[src/rtl/mem_port_arbiter.sv]
// mem_port_arbiter: shares the single lc3b memory port between I-fetch and D-access requesters.
// Optional macro ARB_ROUND_ROBIN_EN: alternate grants on contention instead of fixed D priority.
module mem_port_arbiter #(
  parameter int unsigned ADDR_W = 16,
  parameter int unsigned DATA_W = 16,
  parameter int unsigned MASK_W = 2,
  parameter int unsigned CNT_W  = 16
) (
  input  logic              clk,
  input  logic              rst_n,
  input  logic              i_read,
  input  logic [ADDR_W-1:0] i_address,
  output logic [DATA_W-1:0] i_rdata,
  output logic              i_resp,
  input  logic              d_read,
  input  logic              d_write,
  input  logic [MASK_W-1:0] d_byte_enable,
  input  logic [ADDR_W-1:0] d_address,
  input  logic [DATA_W-1:0] d_wdata,
  output logic [DATA_W-1:0] d_rdata,
  output logic              d_resp,
  output logic              mem_read,
  output logic              mem_write,
  output logic [MASK_W-1:0] mem_byte_enable,
  output logic [ADDR_W-1:0] mem_address,
  output logic [DATA_W-1:0] mem_wdata,
  input  logic [DATA_W-1:0] mem_rdata,
  input  logic              mem_resp,
  output logic [CNT_W-1:0]  i_xfer_count,
  output logic [CNT_W-1:0]  d_xfer_count
);

  localparam logic [1:0] IDLE    = 2'd0;
  localparam logic [1:0] SERVE_I = 2'd1;
  localparam logic [1:0] SERVE_D = 2'd2;

  localparam logic GRANT_I = 1'b0;
  localparam logic GRANT_D = 1'b1;

  logic [1:0] state;
  logic [1:0] next_state;
  logic       last_grant;
  logic       d_req_c;
  logic       grant_d_c;

  always_comb d_req_c = d_read | d_write;

`ifdef ARB_ROUND_ROBIN_EN
  // On contention, favour whichever side was not served last.
  always_comb grant_d_c = (last_grant == GRANT_I);
`else
  always_comb grant_d_c = 1'b1;
  logic unused_last_grant;
  always_comb unused_last_grant = last_grant;
`endif

  // Read data is broadcast; it is only meaningful alongside the matching resp.
  always_comb i_rdata = mem_rdata;
  always_comb d_rdata = mem_rdata;

  always_ff @(posedge clk or negedge rst_n) begin
    if (!rst_n) begin
      state <= IDLE;
    end else begin
      state <= next_state;
    end
  end

  always_comb begin
    next_state      = state;
    mem_read        = 1'b0;
    mem_write       = 1'b0;
    mem_byte_enable = '0;
    mem_address     = '0;
    mem_wdata       = '0;
    i_resp          = 1'b0;
    d_resp          = 1'b0;
    case (state)
      IDLE: begin
        if (i_read && d_req_c) begin
          next_state = grant_d_c ? SERVE_D : SERVE_I;
        end else if (d_req_c) begin
          next_state = SERVE_D;
        end else if (i_read) begin
          next_state = SERVE_I;
        end
      end
      SERVE_I: begin
        mem_read    = i_read;
        mem_address = i_address;
        i_resp      = mem_resp;
        if (mem_resp) next_state = IDLE;
      end
      SERVE_D: begin
        mem_read        = d_read & ~d_write;
        mem_write       = d_write;
        mem_address     = d_address;
        mem_byte_enable = d_byte_enable;
        mem_wdata       = d_wdata;
        d_resp          = mem_resp;
        if (mem_resp) next_state = IDLE;
      end
      default: next_state = IDLE;
    endcase
  end

  // Completion bookkeeping: last served side and per-side transfer counts.
  always_ff @(posedge clk or negedge rst_n) begin
    if (!rst_n) begin
      last_grant   <= GRANT_I;
      i_xfer_count <= '0;
      d_xfer_count <= '0;
    end else if (mem_resp) begin
      if (state == SERVE_I) begin
        last_grant   <= GRANT_I;
        i_xfer_count <= i_xfer_count + CNT_W'(1);
      end else if (state == SERVE_D) begin
        last_grant   <= GRANT_D;
        d_xfer_count <= d_xfer_count + CNT_W'(1);
      end
    end
  end

endmodule

[config.mk]
export PLATFORM = ihp-sg13g2
export DESIGN_NAME = mem_port_arbiter
export DESIGN_NICKNAME = d
export VERILOG_FILES = /design/src/rtl/mem_port_arbiter.sv
export SDC_FILE = /design/constraint.sdc
export NUM_CORES = 1
export LEC_CHECK = 0
export ABC_AREA = 1
export BUFFER_PORTS_ARGS = -buffer_cell sg13g2_buf_4
export CAP_MARGIN = 40
export CORE_MARGIN = 25
export CORE_UTILIZATION = 42
export DETAILED_ROUTE_END_ITERATION = 16
export HOLD_SLACK_MARGIN = 0.05
export PLACE_DENSITY = 0.85
export SYNTH_ARGS = -nofsm -noshare
export SYNTH_HDL_FRONTEND = slang
export SYNTH_SLANG_ARGS = --single-unit
[constraint.sdc]
create_clock -name clk -period 1.8 [get_ports clk]
set_input_delay 0.27 -clock clk [delete_from_list [all_inputs] [get_ports clk]]
set_output_delay 0.27 -clock clk [all_outputs]
set_load 0.02 [all_outputs]
* Word-level counts from Yosys, hierarchy flattened
Cells that the tools add are included.
** Storage, ports and cells
- Register bits after elaboration :: 34
- Input bits :: 72
- Output and inout port bits :: 102
- Word-level logic and storage cells :: 31
** Cells by class
- Add/subtract/negate cells :: 2
- Eq/ne operators :: 4
- Mux-type cells :: 12
- Bitwise operators :: 4
- Reductions and logical operators :: 6
** Operators with widths (count)
- adder 16 x 1 -> 16 bit (second input constant) :: 2
- one-hot mux 16 bit (2 select lines) :: 1
- 2-to-1 mux 16 bit :: 1
- 2-to-1 mux 2 bit :: 5
- != test 4 bit (second input constant) :: 1
- one-hot mux 2 bit (2 select lines) :: 1
- AND reduction 2 bit :: 2
- 2-to-1 mux 1 bit :: 3
- AND reduction 3 bit :: 1
- equality test 2 x 1 -> 1 bit (second input constant) :: 1
- equality test 2 bit (second input constant) :: 1
- zero test 2 bit :: 1
- != test 2 x 1 -> 1 bit (second input constant) :: 1
- NOT 1 bit :: 2
- one-hot mux 1 bit (2 select lines) :: 1
- OR reduction 2 bit :: 1
- AND 1 bit :: 1
- logical AND 1 bit :: 1
- OR 1 bit :: 1

* Logic depth before layout (Yosys ltp)
Gate-level depths: netlist of the first run.
- Depth in word-level cells :: 4
- Depth in mapped cells :: 14
- Gate-level depth less buffers :: 14

* Least setup slack after synthesis of the first run
No wires, ideal clock.
- Path kind :: reg2reg
- From :: register d_xfer_count[0]
- To :: register d_xfer_count[13]
- Library setup time :: 0.120 ns
- Arrival :: 1.256 ns
- Data required time :: 1.680 ns
- Setup slack :: 0.424 ns
- Cell stages (with the launch flop) :: 13
- Buffers on the path :: 0
- Period minus slack after synthesis :: 1.376 ns
- Cells stage by stage :: dfrbpq_1 > nand3_1 > nor3_2 > nand2_2 > nor2_2 > nand2_2 > nor2b_2 > nand2b_2 > nand2b_1 > nor2b_2 > nand2_1 > nand2_1 > nand2_1
** Between the ends
- Longest elaborated chain between the ends :: 1
** RTL lines
- start, declared :: RTL line 30 : output logic [CNT_W-1:0] d_xfer_count
- start signal, assigned :: RTL line 119 : d_xfer_count <= d_xfer_count + CNT_W'(1);
- adder 16 x 1 -> 16 bit :: RTL line 119
No other way between the ends.
A chain may end at the register's enable or synchronous reset.

* Worst setup path in the final report of the first run
- From :: register state[1]
- To :: register d_xfer_count[13]
** Between the ends
- Longest elaborated chain between the ends :: 3
- Elaborated cells on any way between the ends :: 4
- Classes of those cells :: eq/ne: 2; bitwise: 1; reduce/logical: 1
** RTL lines
- start, declared :: RTL line 40 : logic [1:0] state;
- start signal, assigned :: RTL line 65 : state <= next_state;
- equality test 2 x 1 -> 1 bit :: RTL line 114 : if (state == SERVE_I) begin
- NOT 1 bit (no line)
- AND reduction 3 bit (no line) (*)
Every way passes the cells marked *; elsewhere a longest branch is shown, timed or not.

==> results.json, run 1 <==
{
  "clock_tree.htree_level_count": 3,
  "setup_viol_count_final": 0,
  "critPathMaxFanout": 5,
  "mostFrequentLayoutCells": "buf_4 (134), inv_1 (43), dfrbpq_1 (34)",
  "crit_arrival_ns": 1.64,
  "num_vias": 1834,
  "final_min_period_over_clock_period": 0.854,
  "fin_util": 0.648,
  "post-place-cells": 355,
  "synth_area_per_cell_um2": 14.1,
  "cts.path.max_buffers": 2,
  "clk_pin_slew_worst_paths_ns": 0.04,
  "finalHoldViolations": 0,
  "postRouteAntennaNets": 0,
  "io-pin-count": 174,
  "power_report.internal_total_mw": 1.95,
  "global_route.overflow_total": 0,
  "fin_worst_skew_ns": 0.00658,
  "synth_seq_cells": 34,
  "drive_gt1_frac": 0.405,
  "max_slew.worst_pin.slew_ns": 0.221,
  "p_leak_nw": 230,
  "totalWireLength_um": 9880,
  "worst-setup-path-type": "register to register",
  "tritoncts.num_buffers": 9,
  "p_comb_frac": 0.418,
  "achievable-frequency_mhz": 651,
  "grt_setup_unrepaired": "false",
  "first_pass_grt_wire_length_um": 14300,
  "routed_via_density": 4.96,
  "min-delay-path-class": "primary input to async pin",
  "metal2_demand_to_capacity_share_in_global_routing": 0.203,
  "cp_data_required_time_ns": 1.90,
  "final-instance-count-excl-fill": 370,
  "grt_max_degree": 9,
  "post-route-drc-count": 0,
  "vdd.ir_drop.worst_uv": 7150,
  "firstDrtPassIters": 4,
  "cts.repair.resized": 0,
  "syn_to_layout_area_delta_pct": 50.3,
  "drt_first_iter_violations": 129,
  "run_status": "completed",
  "numPortBuffers": 125,
  "clock_sink_count": 34,
  "critical_path.endpoint_type": "register",
  "report.final.slew_viol_count": 0,
  "rows": 24,
  "grt_util_metal3": 0.0832,
  "critPathLaunchType": "register",
  "routed_length_per_placed_instance_um": 26.7,
  "post-dp-hpwl_um": 8670,
  "clockPowerShare": 0.132,
  "metal4_usage": 0,
  "dieHeight_um": 142,
  "root_buffer": "buf_4",
  "antenna_cells": 0,
  "place.gp.congestion": 0.553,
  "dieWidth_um": 142,
  "worstSkewPairLatency_ns": 0.22,
  "gr-usage-all-layers": 0.0677,
  "timing.slew.headroom": 0.912,
  "tapcell.inserted": 0,
  "total_of_hold_buffers_inserted_after_clock_tree_synthesis": 0,
  "synthCells": 254,
  "fin_tns_setup_ns": 0,
  "finalCriticalPeriod_ns": 1.54,
  "synth.lib_cells_used.distinct": 21,
  "power_density_mw_per_mm2": 526,
  "synth.yosys.seq_area_share": 0.464,
  "floorplan.initialDensity": 0.431,
  "switching_power_uw": 890,
  "number_of_max_fanout_violations_in_the_final_report": 0,
  "fin_nets": 438,
  "share_seq_of_total_power": 0.450,
  "initial_antenna_violation_count": 0,
  "r2r_start": "state[1]$_DFFE_PN0P_",
  "postCtsSetupRepairBufs": 0,
  "drv_cap": 0,
  "crit_start": "state[1]$_DFFE_PN0P_",
  "cts_tree": "done",
  "die-area_mm2": 0.0203,
  "switching_fraction_of_total_power": 0.314,
  "synth.cell_area_mm2": 0.00359,
  "synthesis.nets": 326,
  "grt_pass1_vias": 1865,
  "core_area_mm2": 0.00832,
  "ys_warn_count": 1,
  "leading_cell_type_in_the_layout_fill_and_taps_excluded": "buf_4",
  "global_route.peak_usage_layer": "Metal2"
}
stage by stage:
stage	hold slack [ns]	power, mW	cell area, um2	setup WS, ns
final	0.236	2.84	5390	0.263
after global routing	0.205	3.00	5390	0.0938
after CTS	0.224	2.87	5390	0.246
after detailed placement	0.284	2.49	5230	0.249
after global placement	0.273	2.48	5230	0.343
after floorplan	0.309	1.85	3590	0.424
kinds of logic (layout without fill, tap and decap cells):
| family | after synthesis | in the layout | synth area share |
|---|---|---|---|
| AND/OR/NAND/NOR | 94 | 94 | 0.236 |
| AO/OA/AOI/OAI | 26 | 26 | 0.0658 |
| buffers and inverters | 75 | 191 | 0.133 |
| flip-flops | 34 | 34 | 0.464 |
| XOR/XNOR | 25 | 25 | 0.101 |
per-layer routing:
metal   routed length (um)  share of wire
Metal2                6310           0.64
Metal3                3430           0.35
Metal4                 141          0.014
Metal5                   0              0
synthesized netlist by cell type (all sizes together):
master	instances	area, um2
a21oi	7	63.5
and3	2	25.4
buf	36	261
dfrbpq	34	1670
inv	39	216
nand2	35	265
nand2b	3	32.7
nand3	9	81.6
nand4	3	32.7
nor2	13	109
nor2b	23	216
nor3	6	83.5
o21ai	19	172
xnor2	17	247
xor2	8	116
critical path: stages (launching register included):
cell	delay [ns]
dfrbpq_1	0.21
inv_2	0.05
nor2_2	0.07
nand2_2	0.09
nor3_2	0.16
nand2_2	0.10
nor2_2	0.09
nand2_2	0.07
nor2b_2	0.09
nand2b_2	0.07
nand2b_1	0.13
nor2b_2	0.12
nand2_1	0.07
nand2_1	0.05
nand2_1	0.06
power groups by stage:
stage | Combinational [mW] | Sequential [mW] | Clock, mW
6_report | 1.19 | 1.28 | 0.375
5_1_grt | 1.28 | 1.29 | 0.425
4_1_cts | 1.21 | 1.28 | 0.386
3_5_place_dp | 1.21 | 1.29 | 0
3_3_place_gp | 1.19 | 1.28 | 0
2_1_floorplan | 0.522 | 1.33 | 0
area by class of cell:
cell class	count	area, um2
sequential	34	1670
fill	429	2930
multi-input combinational	145	1440
clock inverter	6	32.7
inverter	39	216
timing repair buffer	137	1900
clock buffer	9	131
state kept, by name, indices dropped and copies added (netlist names):
register and cells:
d_xfer_count 16, i_xfer_count 16, state 2
path summary, 6_finish.rpt:
check | endpoint | slack [ns] | cells after the start
min | i_xfer_count[14]$_DFFE_PN0P_ | 0.24 | 1
min in group clk | d_xfer_count[0]$_DFFE_PN0P_ | 0.26 | 3
max in group asynchronous | d_xfer_count[4]$_DFFE_PN0P_ | 1.09 | 3
max reg2reg | d_xfer_count[13]$_DFFE_PN0P_ | 0.26 | 14
max | d_xfer_count[13]$_DFFE_PN0P_ | 0.26 | 14
min reg2reg | i_xfer_count[15]$_DFFE_PN0P_ | 0.29 | 1
Power figures use the tool's default switching activity.
==> inputs of run 2 (changes only) <==
--- a/config.mk
+++ b/config.mk
@@ -9,10 +9,10 @@
 export BUFFER_PORTS_ARGS = -buffer_cell sg13g2_buf_4
 export CAP_MARGIN = 40
 export CORE_MARGIN = 25
-export CORE_UTILIZATION = 42
+export CORE_UTILIZATION = 38
 export DETAILED_ROUTE_END_ITERATION = 16
 export HOLD_SLACK_MARGIN = 0.05
-export PLACE_DENSITY = 0.85
+export PLACE_DENSITY = 0.81
 export SYNTH_ARGS = -nofsm -noshare
 export SYNTH_HDL_FRONTEND = slang
 export SYNTH_SLANG_ARGS = --single-unit
==> constraint.sdc (replaced) <==
create_clock -name clk -period 1.25 [get_ports clk]
set_input_delay 0.1875 -clock clk [delete_from_list [all_inputs] [get_ports clk]]
set_output_delay 0.1875 -clock clk [all_outputs]
set_load 0.02 [all_outputs]
==> run 2 against run 1 <==
Net effect:
- the flow now finishes with violations (setup timing)
- combinational power grew 88%
- wire length grew 6.4%
- die area grew 6.8%
- largest cell class unchanged
- highest routed layer unchanged
==> results.json, run 2 (synthesized netlist as in run 1, its figures left out) <==
{
  "clk_pin_slew_worst_paths_ns": 0.04,
  "drt_first_iter_violations": 93,
  "post-route-drc-count": 0,
  "root_buffer": "buf_4",
  "dieWidth_um": 147,
  "die-area_mm2": 0.0217,
  "critPathMaxFanout": 5,
  "vdd.ir_drop.worst_uv": 7340,
  "violations_in_the_final_reports": "setup timing",
  "worstSkewPairLatency_ns": 0.23,
  "tapcell.inserted": 0,
  "timing.slew.headroom": 0.907,
  "finalCriticalPeriod_ns": 1.31,
  "fin_util": 0.653,
  "rows": 25,
  "power_density_mw_per_mm2": 776,
  "max_slew.worst_pin.slew_ns": 0.233,
  "fillerInstances": 473,
  "dieHeight_um": 147,
  "grt_setup_unrepaired": "true",
  "crit_start": "state[1]$_DFFE_PN0P_",
  "drive_gt1_frac": 0.451,
  "leading_cell_type_in_the_layout_fill_and_taps_excluded": "buf_4",
  "mostFrequentLayoutCells": "buf_4 (133), buf_1 (43), inv_1 (39)",
  "num_vias": 1917,
  "postRouteAntennaNets": 0,
  "cts.path.max_buffers": 2,
  "run_status": "finished, violations left",
  "multi_input_comb_area_mm2": 0.00151,
  "metal3_wirelength_um": 3470,
  "tritoncts.num_buffers": 9,
  "crit_arrival_ns": 1.41,
  "place.gp.congestion": 0.546,
  "first_pass_grt_wire_length_um": 15300,
  "p_leak_nw": 253,
  "routed-wl-metal4_um": 68,
  "drv_cap": 0,
  "firstDrtPassIters": 4,
  "grt_max_degree": 9,
  "seq_area_mm2": 0.00168,
  "final-instance-count-excl-fill": 410,
  "syn_to_layout_area_delta_pct": 65.9,
  "reg2reg_to": "d_xfer_count[13]$_DFFE_PN0P_",
  "post-dp-hpwl_um": 8790,
  "final_min_period_over_clock_period": 1.05,
  "initial_antenna_violation_count": 0,
  "core_area_mm2": 0.00912,
  "io-pin-count": 174,
  "biggestRegsByFlops": "d_xfer_count: 16 flops, i_xfer_count: 16 flops, state: 2 flops",
  "critical_path.endpoint_type": "register",
  "setup_viol_count_final": 3,
  "grt_pass1_vias": 2032,
  "totalWireLength_um": 10500,
  "finalHoldViolations": 0,
  "numPortBuffers": 125,
  "clock_sink_count": 34,
  "pre_cts_ws_ns": -0.0182,
  "min-delay-path-class": "primary input to async pin",
  "post-place-cells": 376,
  "routed_length_per_placed_instance_um": 25.7,
  "floorplan.initialDensity": 0.393,
  "fin_nets": 477,
  "global_route.overflow_total": 0,
  "gr-usage-all-layers": 0.0664,
  "post-route-worst-setup-slack_ns": -0.0578,
  "achievable-frequency_mhz": 765,
  "clock_tree.htree_level_count": 3,
  "r2r_start": "state[1]$_DFFE_PN0P_",
  "fin_worst_skew_ns": 0.00532,
  "wl_metal2_um": 6980,
  "worst-r2r-cell-count": 14,
  "cts_tree": "done",
  "regToRegSetupSlack_ns": -0.06,
  "routed_via_density": 4.68,
  "number_of_max_fanout_violations_in_the_final_report": 0,
  "antenna_cells": 0,
  "cp_data_required_time_ns": 1.36,
  "critPathLaunchType": "register",
  "report.final.slew_viol_count": 0,
  "worst-setup-path-type": "register to register"
}
## run 2: cell types whose count changed in the layout (fill, tap and decap cells not counted), moves of 2 or more
cell | previous run | this run
inv_2 | 2 | 5
buf_1 | 12 | 43
buf_16 | 0 | 2
inv_1 | 43 | 39
buf_8 | 0 | 7
nand2_1 | 32 | 29
dfrbpq_1 | 34 | 28
nand2_2 | 3 | 6
dfrbpq_2 | 0 | 6
nor2b_2 | 2 | 13
nor2b_1 | 21 | 10
## run 2: how the worst max path moves through the flow
| stage | slack, ns | to |
|---|---|---|
| finish | -0.06 | d_xfer_count[13]$_DFFE_PN0P_ |
| global route | -0.15 | d_xfer_count[13]$_DFFE_PN0P_ |
| CTS | -0.003 | d_xfer_count[15]$_DFFE_PN0P_ |
| detailed placement | -0.02 | d_xfer_count[15]$_DFFE_PN0P_ |
| global placement | 0.03 | i_xfer_count[15]$_DFFE_PN0P_ |
| floorplan | -0.1 | d_xfer_count[13]$_DFFE_PN0P_ |
## run 2: repair_timing
item	CTS	global route
endpoints found under the setup margin	32	37
setup buffers	10	12
pin swaps	5	10
hold endpoints to repair	0	0
resized for setup	10	35
hold buffers	0	0
## run 2: layout make-up
cell class / instances / share of cell area
timing repair buffer: 176 / 0.398
clock inverter: 6 / 0.00549
clock buffer: 10 / 0.0232
sequential: 34 / 0.282
multi-input combinational: 145 / 0.253
inverter: 39 / 0.0381
## run 2: power breakdown
part	internal, mW	total [mW]	switching, mW
Combinational	1.16	2.24	1.08
Clock	0.287	0.552	0.266
Sequential	1.74	1.82	0.0879
## run 2: critical path: stages, from the launching register on
cell and delay (ns):
dfrbpq_2 0.19, inv_2 0.03, nor2_2 0.06, nand2_2 0.06
nor3_2 0.11, nand2_2 0.07, nor2_2 0.07, nand2_2 0.06
nor2b_2 0.07, nand2b_2 0.05, nand2b_2 0.12, nor2b_2 0.13
nand2_1 0.07, nand2_1 0.04, nand2_1 0.05
## run 2: metal layers
metal   track usage  part of all wire  vias up
Metal1            -                 -     1085
Metal2        0.199              0.66      813
Metal3       0.0807              0.33       19
Metal4     0.000849            0.0065        0
Metal5            0                 0        -
## run 2: through the flow
| step | instance area (um2) | hold WS [ns] | power [mW] | TNS [ns] |
|---|---|---|---|---|
| after detailed placement | 5400 | 0.278 | 3.70 | -0.0303 |
| after global routing | 5950 | 0.141 | 4.87 | -1.01 |
| after global placement | 5400 | 0.281 | 3.66 | 0 |
| after floorplan | 3600 | 0.285 | 2.68 | -0.411 |
| final | 5950 | 0.163 | 4.62 | -0.124 |
| after CTS | 5680 | 0.135 | 4.35 | -0.00274 |
==> inputs of run 3 (changes only) <==
--- a/config.mk
+++ b/config.mk
@@ -8,11 +8,13 @@
 export ABC_AREA = 1
 export BUFFER_PORTS_ARGS = -buffer_cell sg13g2_buf_4
 export CAP_MARGIN = 40
+export CELL_PAD_IN_SITES_DETAIL_PLACEMENT = 1
+export CELL_PAD_IN_SITES_GLOBAL_PLACEMENT = 1
 export CORE_MARGIN = 25
-export CORE_UTILIZATION = 38
+export CORE_UTILIZATION = 26
 export DETAILED_ROUTE_END_ITERATION = 16
 export HOLD_SLACK_MARGIN = 0.05
-export PLACE_DENSITY = 0.81
+export PLACE_DENSITY_LB_ADDON = 0.25
 export SYNTH_ARGS = -nofsm -noshare
 export SYNTH_HDL_FRONTEND = slang
 export SYNTH_SLANG_ARGS = --single-unit
==> run 3 against run 2 <==
Net effect:
- the run still ends with setup timing unresolved
- cell area increased by 6.6%
- clock-buffer cell count unchanged
- core utilization decreased by 17 points
- via count increased by 4.3%
- clock skew about the same
- maximum frequency decreased by 0.92%
- die area increased by 30%
- sequential cell count unchanged
- final cell count increased by 2.4%
- total power increased by 12%
- largest cell class unchanged
==> results.json, run 3 (synthesized netlist as in run 1, its figures left out) <==
{
  "crit_start": "state[1]$_DFFE_PN0P_",
  "syn_to_layout_area_delta_pct": 76.8,
  "initial_antenna_violation_count": 0,
  "leading_cell_type_in_the_layout_fill_and_taps_excluded": "buf_4",
  "io-pin-count": 174,
  "vdd.ir_drop.worst_uv": 6690,
  "metal3_wirelength_um": 3970,
  "number_of_max_fanout_violations_in_the_final_report": 0,
  "dieWidth_um": 167,
  "min-delay-path-class": "primary input to register",
  "num_vias": 1999,
  "rows": 30,
  "crit_arrival_ns": 1.43,
  "drive_gt1_frac": 0.469,
  "grt_setup_unrepaired": "true",
  "post-route-worst-setup-slack_ns": -0.0699,
  "fin_util": 0.479,
  "drt_first_iter_violations": 52,
  "whs_ns": 0.147,
  "tapcell.inserted": 0,
  "biggestRegsByFlops": "d_xfer_count: 16 flops, i_xfer_count: 16 flops, state: 2 flops",
  "hold_path_startpoint": "i_read",
  "routed-wl-metal4_um": 34,
  "clock_tree.htree_level_count": 3,
  "fin_worst_skew_ns": 0.00561,
  "fin_nets": 487,
  "totalWireLength_um": 11600,
  "multi_input_comb_area_mm2": 0.00154,
  "timing.critical_path.slowest_cell_delay_ns": 0.19,
  "cp_cell_sequence": "inv_2 > nor2_2 > nand2_2 > nor3_2 > nand2_2 > nor2_2 > nand2_2 > nor2b_2 > nand2b_2 > nand2b_2 > nor2b_2 > nand2_1 > nand2_1 > nand2_1",
  "finalHoldViolations": 0,
  "tritoncts.num_buffers": 9,
  "routed_via_density": 4.76,
  "firstDrtPassIters": 4,
  "cp_data_required_time_ns": 1.36,
  "die-area_mm2": 0.0280,
  "wl_metal2_um": 7590,
  "floorplan.initialDensity": 0.271,
  "postRouteAntennaNets": 0,
  "clk_pin_slew_worst_paths_ns": 0.04,
  "seq_area_mm2": 0.00167,
  "finalCriticalPeriod_ns": 1.32,
  "antenna_cells": 0,
  "first_pass_grt_wire_length_um": 17500,
  "grt_max_degree": 9,
  "place.gp.congestion": 0.565,
  "grt_pass1_vias": 2317,
  "r2r_start": "state[1]$_DFFE_PN0P_",
  "cts_tree": "done",
  "drv_cap": 0,
  "worst-setup-path-type": "register to register",
  "p_leak_nw": 454,
  "critical_path.endpoint_type": "register",
  "dieHeight_um": 167,
  "global_route.overflow_total": 0,
  "root_buffer": "buf_4",
  "mostFrequentLayoutCells": "buf_4 (119), buf_1 (48), inv_1 (39)",
  "cpMaxStageDelayCell": "dfrbpq_2",
  "core_area_mm2": 0.0132,
  "fin_tns_setup_ns": -1.77,
  "achievable-frequency_mhz": 758,
  "power_density_mw_per_mm2": 813,
  "critical_path.n_buffers_inverters": 1,
  "routed_length_per_placed_instance_um": 27.6,
  "post-dp-hpwl_um": 9580,
  "critPathLaunchType": "register",
  "critPathTopFamily": "simple AND/OR/NAND/NOR gates",
  "post-route-drc-count": 0,
  "worstSkewPairLatency_ns": 0.23,
  "final_min_period_over_clock_period": 1.06,
  "violations_in_the_final_reports": "setup timing",
  "fillerInstances": 918,
  "cts.path.max_buffers": 2,
  "max_slew.worst_pin.slew_ns": 0.222,
  "gr-usage-all-layers": 0.0573,
  "critPathMaxFanout": 5,
  "run_status": "finished, violations left",
  "report.final.slew_viol_count": 0,
  "numPortBuffers": 125,
  "timing.slew.headroom": 0.911,
  "setup_viol_count_final": 35,
  "clock_sink_count": 34
}
## run 3: cell types whose count changed in the layout (fill, tap and decap cells not counted), sizes merged
cell | before | now
buf | 186 | 196
## run 3: per-stage QoR
stage | power (mW) | std cells | instance area (um2) | worst slack [ns]
floorplan | 2.68 | 254 | 3600 | -0.0985
global placement | 3.71 | 382 | 5440 | 0.0186
detailed placement | 3.74 | 382 | 5440 | -0.134
CTS | 4.41 | 431 | 5900 | -0.0473
global route | 5.44 | 420 | 6340 | -0.219
finish | 5.16 | 420 | 6340 | -0.0699
## run 3: timing repair
| item | CTS | global route |
|---|---|---|
| endpoints found under the setup margin | 31 | 52 |
| hold endpoints to repair | 0 | 0 |
| hold buffers | 0 | 0 |
| resized for setup | 15 | 69 |
| setup buffers | 33 | 14 |
| pin swaps | 10 | 11 |
## run 3: power breakdown
part / internal, mW / switching [mW]
sequential: 1.73 / 0.0763
combinational: 1.56 / 1.22
clock: 0.287 / 0.275
total: 3.58 / 1.57
## run 3: cell type report
class,instances,share of cell area
Inverter,39,0.0395
Timing Repair Buffer,186,0.427
Multi-Input combinational cell,145,0.242
Sequential cell,34,0.264
Clock inverter,6,0.00515
Clock buffer,10,0.0217
## run 3: final timing paths
path,to,slack (ns),cells after the start
setup / recovery,d_xfer_count[13]$_DFFE_PN0P_,-0.07,14
min in group asynchronous,d_xfer_count[15]$_DFFE_PN0P_,0.17,1
setup reg to reg,d_xfer_count[13]$_DFFE_PN0P_,-0.07,14
max in group asynchronous,i_xfer_count[5]$_DFFE_PN0P_,0.80,2
hold reg to reg,i_xfer_count[15]$_DFFE_PN0P_,0.29,1
hold / removal,state[0]$_DFFE_PN0P_,0.15,3
## run 3: tightest hold or removal path, cell delays in order
cell and delay [ns]:
buf_4 0.06, nand2b_1 0.04, a21oi_1 0.06
## run 3: routing by layer
metal   global-route usage  vias to the layer above  part of all wire
Metal5                   0                        -                 0
Metal4            0.000477                        0            0.0029
Metal3              0.0740                        7              0.34
Metal2               0.165                      885              0.65
Metal1                   -                     1107                 -
